$ cat config.mk
export PLATFORM = ihp-sg13g2
export DESIGN_NAME = cmd_sched
export DESIGN_NICKNAME = d
export VERILOG_FILES = /design/src/rtl/cmd_sched.sv
export SDC_FILE = /design/constraint.sdc
export NUM_CORES = 1
export LEC_CHECK = 0
export ABC_CLOCK_PERIOD_IN_PS = 2500
export BUFFER_PORTS_ARGS = -buffer_cell sg13g2_buf_2
export CAP_MARGIN = 10
export CORE_UTILIZATION = 54
export DETAILED_ROUTE_END_ITERATION = 12
export HOLD_SLACK_MARGIN = 0.05
export PLACE_DENSITY_LB_ADDON = 0.08
export RECOVER_POWER = 50
export SYNTH_ARGS = -nofsm -noshare
export SYNTH_HDL_FRONTEND = slang
export SYNTH_SLANG_ARGS = --single-unit
export TNS_END_PERCENT = 10
$ cat constraint.sdc
create_clock -name clk_i -period 2.5 [get_ports clk_i]
set_input_delay 0 -clock clk_i [delete_from_list [all_inputs] [get_ports clk_i]]
set_output_delay 0 -clock clk_i [all_outputs]
set_load 0.01 [all_outputs]
$ cat src/rtl/cmd_sched.sv
// SD host command scheduler: arbitrates one software command slot against
// auto CMD12 requests, issues the winner to the command path and tracks completion.
module cmd_sched #(
    parameter int unsigned RspTimeout = 64
) (
    input  logic        clk_i,
    input  logic        rst_ni,
    input  logic        sd_clk_en_p_i,
    input  logic        sw_cmd_valid_i,
    input  logic [5:0]  sw_cmd_index_i,
    input  logic [31:0] sw_cmd_arg_i,
    input  logic [1:0]  sw_rsp_type_i,
    input  logic        sw_data_present_i,
    input  logic        auto_cmd12_req_i,
    input  logic        dat_active_i,
    input  logic        cmd_ready_i,
    input  logic        cmd_done_i,
    input  logic        rsp_done_i,
    output logic        cmd_start_o,
    output logic [5:0]  cmd_index_o,
    output logic [31:0] cmd_arg_o,
    output logic [1:0]  cmd_rsp_type_o,
    output logic        inhibit_cmd_o,
    output logic        inhibit_dat_o,
    output logic        sw_cmd_drop_o,
    output logic        cmd_complete_o,
    output logic        auto_cmd12_done_o,
    output logic        rsp_timeout_o
);

    localparam int unsigned IdxW = 6;
    localparam int unsigned ArgW = 32;
    localparam int unsigned TypW = 2;
    localparam int unsigned CntW = 7;

    localparam logic [IdxW-1:0] StopIdx  = IdxW'(12);
    localparam logic [TypW-1:0] StopType = TypW'(3);
    localparam logic [CntW-1:0] TimeoutCnt = CntW'(RspTimeout);

    typedef enum logic [2:0] {
        ST_IDLE,
        ST_ISSUE,
        ST_WAIT_CMD,
        ST_WAIT_RSP,
        ST_DONE
    } state_e;

    state_e            state_q, state_d;
    logic              sw_pend_q, sw_pend_d;
    logic              auto_pend_q, auto_pend_d;
    logic              sel_auto_q, sel_auto_d;
    logic [IdxW-1:0]   slot_idx_q, slot_idx_d;
    logic [ArgW-1:0]   slot_arg_q, slot_arg_d;
    logic [TypW-1:0]   slot_type_q, slot_type_d;
    logic              slot_data_q, slot_data_d;
    logic [CntW-1:0]   cnt_q, cnt_d;
    logic              start_q, start_d;
    logic [IdxW-1:0]   idx_q, idx_d;
    logic [ArgW-1:0]   arg_q, arg_d;
    logic [TypW-1:0]   type_q, type_d;
    logic              drop_q, drop_d;
    logic              complete_q, complete_d;
    logic              auto_done_q, auto_done_d;
    logic              timeout_q, timeout_d;
    logic              sw_accept;
    logic [CntW-1:0]   cnt_inc;

    // Software slot stays "in flight" until DONE clears its pending bit.
    assign inhibit_cmd_o = (state_q != ST_IDLE) | sw_pend_q;
    assign inhibit_dat_o = dat_active_i | (sw_pend_q & slot_data_q);

    assign sw_accept = sw_cmd_valid_i & ~inhibit_cmd_o & ~(sw_data_present_i & inhibit_dat_o);
    assign cnt_inc   = cnt_q + CntW'(1);

    always_comb begin
        state_d     = state_q;
        sw_pend_d   = sw_pend_q;
        auto_pend_d = auto_pend_q;
        sel_auto_d  = sel_auto_q;
        slot_idx_d  = slot_idx_q;
        slot_arg_d  = slot_arg_q;
        slot_type_d = slot_type_q;
        slot_data_d = slot_data_q;
        cnt_d       = cnt_q;
        start_d     = start_q;
        idx_d       = idx_q;
        arg_d       = arg_q;
        type_d      = type_q;
        drop_d      = sw_cmd_valid_i & ~sw_accept;
        complete_d  = 1'b0;
        auto_done_d = 1'b0;
        timeout_d   = 1'b0;

        if (sw_accept) begin
            sw_pend_d   = 1'b1;
            slot_idx_d  = sw_cmd_index_i;
            slot_arg_d  = sw_cmd_arg_i;
            slot_type_d = sw_rsp_type_i;
            slot_data_d = sw_data_present_i;
        end
        if (auto_cmd12_req_i) begin
            auto_pend_d = 1'b1;
        end

        unique case (state_q)
            ST_IDLE: begin
                if (auto_pend_q) begin
                    sel_auto_d = 1'b1;
                    idx_d      = StopIdx;
                    arg_d      = '0;
                    type_d     = StopType;
                    start_d    = 1'b1;
                    state_d    = ST_ISSUE;
                end else if (sw_pend_q) begin
                    sel_auto_d = 1'b0;
                    idx_d      = slot_idx_q;
                    arg_d      = slot_arg_q;
                    type_d     = slot_type_q;
                    start_d    = 1'b1;
                    state_d    = ST_ISSUE;
                end
            end
            ST_ISSUE: begin
                if (start_q && cmd_ready_i) begin
                    start_d = 1'b0;
                    state_d = ST_WAIT_CMD;
                end
            end
            ST_WAIT_CMD: begin
                if (cmd_done_i) begin
                    if (type_q != TypW'(0)) begin
                        cnt_d   = '0;
                        state_d = ST_WAIT_RSP;
                    end else begin
                        state_d = ST_DONE;
                    end
                end
            end
            ST_WAIT_RSP: begin
                if (rsp_done_i) begin
                    state_d = ST_DONE;
                end else if (sd_clk_en_p_i) begin
                    cnt_d = cnt_inc;
                    if (cnt_inc == TimeoutCnt) begin
                        timeout_d = 1'b1;
                        state_d   = ST_DONE;
                    end
                end
            end
            ST_DONE: begin
                // A CMD12 request arriving now merges into the one completing.
                if (sel_auto_q) begin
                    auto_pend_d = 1'b0;
                    auto_done_d = 1'b1;
                end else begin
                    sw_pend_d  = 1'b0;
                    complete_d = 1'b1;
                end
                state_d = ST_IDLE;
            end
            default: state_d = ST_IDLE;
        endcase
    end

    always_ff @(posedge clk_i) begin
        if (!rst_ni) begin
            state_q     <= ST_IDLE;
            sw_pend_q   <= 1'b0;
            auto_pend_q <= 1'b0;
            sel_auto_q  <= 1'b0;
            slot_idx_q  <= '0;
            slot_arg_q  <= '0;
            slot_type_q <= '0;
            slot_data_q <= 1'b0;
            cnt_q       <= '0;
            start_q     <= 1'b0;
            idx_q       <= '0;
            arg_q       <= '0;
            type_q      <= '0;
            drop_q      <= 1'b0;
            complete_q  <= 1'b0;
            auto_done_q <= 1'b0;
            timeout_q   <= 1'b0;
        end else begin
            state_q     <= state_d;
            sw_pend_q   <= sw_pend_d;
            auto_pend_q <= auto_pend_d;
            sel_auto_q  <= sel_auto_d;
            slot_idx_q  <= slot_idx_d;
            slot_arg_q  <= slot_arg_d;
            slot_type_q <= slot_type_d;
            slot_data_q <= slot_data_d;
            cnt_q       <= cnt_d;
            start_q     <= start_d;
            idx_q       <= idx_d;
            arg_q       <= arg_d;
            type_q      <= type_d;
            drop_q      <= drop_d;
            complete_q  <= complete_d;
            auto_done_q <= auto_done_d;
            timeout_q   <= timeout_d;
        end
    end

    assign cmd_start_o       = start_q;
    assign cmd_index_o       = idx_q;
    assign cmd_arg_o         = arg_q;
    assign cmd_rsp_type_o    = type_q;
    assign sw_cmd_drop_o     = drop_q;
    assign cmd_complete_o    = complete_q;
    assign auto_cmd12_done_o = auto_done_q;
    assign rsp_timeout_o     = timeout_q;

endmodule

# Yosys cells after proc, flatten, opt, wreduce, memory -nomap -nowiden
# Index checks and enable logic that the tools add are counted.
op_classes:
  addsub: 1
  n_mux: 35
  n_eq_ne: 13
  bitwise: 13
  n_reduce_logical: 13
op_table:
  columns: ["operator", "count"]
  rows:
  - ["2-to-1 mux 32 bit", 2]
  - ["2-to-1 mux 7 bit", 4]
  - ["2-to-1 mux 3 bit", 8]
  - ["2-to-1 mux 1 bit", 14]
  - ["one-hot mux 7 bit (2 select lines)", 1]
  - ["2-to-1 mux 6 bit", 2]
  - ["one-hot mux 3 bit (4 select lines)", 1]
  - ["inequality test 2 bit (second input constant)", 5]
  - ["AND reduction 5 bit", 2]
  - ["inequality test 3 bit (second input constant)", 3]
  - ["nonzero test 2 bit", 4]
  - ["adder 7 x 1 -> 7 bit (second input constant)", 1]
  - ["equality test 7 bit (second input constant)", 1]
  - ["equality test 3 x 2 -> 1 bit (second input constant)", 2]
  - ["inverter 1 bit", 6]
  - ["bitwise AND 1 bit", 5]
  - ["2-to-1 mux 2 bit", 2]
  - ["AND reduction 2 bit", 2]
  - ["OR reduction 4 bit", 1]
  - ["equality test 3 x 1 -> 1 bit (second input constant)", 1]
  - ["equality test 3 bit (second input constant)", 1]
  - ["zero test 3 bit", 1]
  - ["AND reduction 3 bit", 1]
  - ["nonzero test 3 bit", 1]
  - ["other kinds (3)", 4]
word_totals:
  output_inout_bits: 47
  elab_cells: 92
  ff_bits: 99
  inputBits: 50

# Longest topological paths before layout
depth:
  ltp_word: 8
  mapped_depth: 8
  mapped_depth_nobuf: 4

# Least setup slack after synthesis
# OpenSTA, ideal clock, no wires.
synth_path:
  kind: "reg-to-reg"
  start: "register state_q[1]"
  end: "register slot_idx_q[2]"
  arrival_time_ns: 0.971
  path_buffers: 4
  setup_slack_ns: 1.412
  setup_ns: 0.117
  required_ns: 2.383
  path_stages_with_launch: 9
  path_cell_list: "dfrbpq_1 -> buf_4 -> nor3_2 -> buf_2 -> nand4_1 -> buf_4 -> buf_8 -> mux2_1 -> and2_1"
synth_via:
  elab_chain_cells: 5
synth_lines:
  columns: ["item", "line", "rtl"]
  rows:
  - ["from (decl)", "48", "state_e state_q, state_d;"]
  - ["from (signal assigned)", "185", "state_q <= state_d;"]
  - ["nonzero test 3 bit", "69", "assign inhibit_cmd_o = (state_q != ST_IDLE) | sw_pend_q;"]
  - ["bitwise OR 1 bit", "69", null]
  - ["inverter 1 bit", "72", "assign sw_accept = sw_cmd_valid_i & ~inhibit_cmd_o & ~(sw_data_present_i & inhibit_dat_o);"]
  - ["bitwise AND 1 bit (2 in series)", "72", null]
  - ["to (signal assigned)", "189", "slot_idx_q <= slot_idx_d;"]
  - ["to (decl)", "52", "logic [IdxW-1:0] slot_idx_q, slot_idx_d;"]
# Every way passes these cells.
# A chain may end at the register's enable or synchronous reset.

# Worst setup path after layout
layout_path:
  start: "register state_q[1]"
  end: "register slot_arg_q[23]"
layout_via:
  elab_chain_cells: 5
layout_lines:
  columns: ["item", "line", "rtl"]
  rows:
  - ["nonzero test 3 bit", "69", null]
  - ["bitwise OR 1 bit", "69", null]
  - ["inverter 1 bit", "72", null]
  - ["bitwise AND 1 bit (2 in series)", "72", null]
  - ["to (signal assigned)", "190", "slot_arg_q <= slot_arg_d;"]
  - ["to (decl)", "53", "logic [ArgW-1:0] slot_arg_q, slot_arg_d;"]
# Every way passes these cells.

==> results.cfg <==
[final_layout]
final_core_util_pct = 74.1
area_growth_pct = 33.6
layout-drive-gt1-share_pct = 9.61
final_cell_mix = dfrbpq_1, tiehi, buf_1, a21oi_1
nets = 757
antenna-diode-count = 0
instances_no_fill = 718

[placement]
numPortBuffers = 96
gp_congestion = 0.507
dp_slack_ps = 897
hpwl_mm = 12.1
dp.cells = 636

[sta]
drv_slew = 0
skew_ps = 4.25
period_share_pct = 67.4
finalHoldViolCount = 0
setup_ws_ps = 815
period_minus_slack_ps = 1690
grt_setup_unrepaired = false
worst_slew_pin_slew_ps = 325
max_freq_mhz = 593
drv_fanout = 1
tns_ps = 0
setup_viol = 0
max-slew-margin-rel_pct = 87.0

[clock_network]
cts_inserted_buffers = 17
cts-root-buf = buf_4
clkSlewWorstSetupHoldPaths_ps = 40
ctsResizeCount = 0
htreeDepth = 4
clock-sinks = 99
cts_max_path_buffers = 2
cts_tree = built
insertion_delay_ps = 330

[grt]
metal4_usage_pct = 0.0178
groute.usage.overall_pct = 8.99
grt_max_degree = 17
grt_pass1_wl_mm = 26.2
antenna_found_initial = 0
grt.overflow.total = 0
grt_use_metal2_pct = 24.6
use_metal3_pct = 12.8
busiest_layer = Metal2
first_global_vias = 3989

[worst_hold_path]
min_path_type = in -> reg
worstHoldStart = rsp_done_i

[run_status]
violations = fanout limit
status = complete, but fails checks

[drt]
vias = 3813
via_per_inst = 5.31
drtPass1Iterations = 4
drt_iter0_markers = 200
drc = 0
ant_nets = 0
wire_per_inst_um = 22.7
routed_wl_mm = 16.3

[power]
peakVddDrop_mv = 4.43
powerDensity_nw_per_um2 = 320
total_leakage_power_nw = 308

[worst_setup_path]
cp.required_ps = 2720
cp-end-kind = register
crit_path_cell_trace = nor3_1, nand4_1, buf_2, buf_2, buf_1, mux2_1, and2_1
cp_max_fo = 8
start_kind = register
startpoint = state_q[1]
cpPeakStageDelay_ps = 350
crit_arrival_ps = 1900
path_class = reg -> reg
crit_slowest_cell = nand4_1
rr_startpoint = state_q[1]
cp_common_cell = buf_2

[synthesis]
synth_warnings = 1
synth_top_cell_area_share_pct = 58.6
synth_seq_cells = 99
synth.distinct_cells = 27
synth_area_leader_cell = dfrbpq_1
avgSynthCellArea_um2 = 19.1
synth_area_leaders = dfrbpq_1, mux2_1, a21oi_1
syn-instance-count = 433
ys_seq_area_share_pct = 58.6
synth.cell_area_um2 = 8270

[floorplan]
start_util_pct = 55.4
die_height_um = 159
io_pins = 97
core_um2 = 14900
die-area_um2 = 25200
die_x_um = 159
n_tap_cell = 0
row_count = 32

[flow_run]
max_cap_violations = 0
[per-stage QoR]
stage,power (mW),cell area [um^2],hold slack (ps)
final,3.54,11100,99.4
after global placement,2.61,9840,182
after floorplan,2.53,8980,67.9
after CTS,3.56,11100,78.6
after global routing,3.66,11100,104
after detailed placement,2.62,9840,178
[synth_stat cells (all sizes together)]
master,number
nand3,4
nand4,39
a221oi,1
a21o,1
nor4,2
inv,7
mux2,41
a22oi,3
nand2,45
and4,2
buf,37
nor2,7
o21ai,9
nor2b,6
nand2b,3
and2,46
nor3,18
nand3b,1
or2,4
and3,3
a21oi,54
tiehi,1
dfrbpq,99
[area by class of cell]
| type | count | area [um^2] |
|---|---|---|
| tie | 99 | 719 |
| clock inverter | 13 | 70.8 |
| timing repair buffer | 194 | 1970 |
| fill | 671 | 3860 |
| inverter | 7 | 38.1 |
| sequential | 99 | 4850 |
| clock buffer | 17 | 392 |
| multi-input combinational | 289 | 3010 |
[logic make-up (layout without fill, tap and decap cells)]
kind of cell           count (synthesis)  after routing  synth area share (%)
AOI/OAI and AO/OA                     68             68                  7.63
buffers and inverters                 44            231                  4.78
DFF                                   99             99                  58.6
muxes                                 41             41                  8.99
other                                  1             99                0.0877
and+or+nand+nor                      180            180                  19.9
[critical path, delay by kind of cell (launching register included)]
| family | cells | cell delay [ps] |
|---|---|---|
| flip-flops | 1 | 230 |
| buffers and inverters | 3 | 520 |
| AND/OR/NAND/NOR | 3 | 650 |
| multiplexers | 1 | 170 |
[path summary, 6_finish.rpt]
| kind | end | slack, ps | cells past startpoint |
|---|---|---|---|
| setup / recovery | slot_arg_q[23] | 810 | 7 |
| hold / removal | state_q[0] | 100 | 5 |
| setup reg to reg | slot_arg_q[23] | 810 | 7 |
| hold reg to reg | cmd_arg_o[16] | 290 | 2 |
[where the power goes]
| group | internal [mW] | total [mW] | switching (mW) |
|---|---|---|---|
| Clock | 0.498 | 0.891 | 0.392 |
| Combinational | 0.188 | 0.381 | 0.193 |
| Sequential | 2.24 | 2.27 | 0.0314 |
[registers in the layout, summed over array words and instances, names as in the netlist]
signal / flops
rsp_timeout_o: 1
cnt_q: 7
slot_type_q: 2
sw_cmd_drop_o: 1
cmd_arg_o: 32
cmd_start_o: 1
state_q: 3
auto_cmd12_done_o: 1
cmd_index_o: 6
slot_data_q: 1
sel_auto_q: 1
auto_pend_q: 1
slot_arg_q: 32
slot_idx_q: 6
sw_pend_q: 1
cmd_rsp_type_o: 2
cmd_complete_o: 1
[per-layer routing]
metal	up-vias	routed length (um)
Metal1	2049	-
Metal3	86	6590
Metal4	0	550
Metal5	-	0
Metal2	1678	9190
[repair_timing]
action / CTS / global route
hold buffers: 52 / 0
setup buffers: 0 / 0
hold endpoints to repair: 61 / 0
No activity file was read; power rests on OpenSTA's default activity.
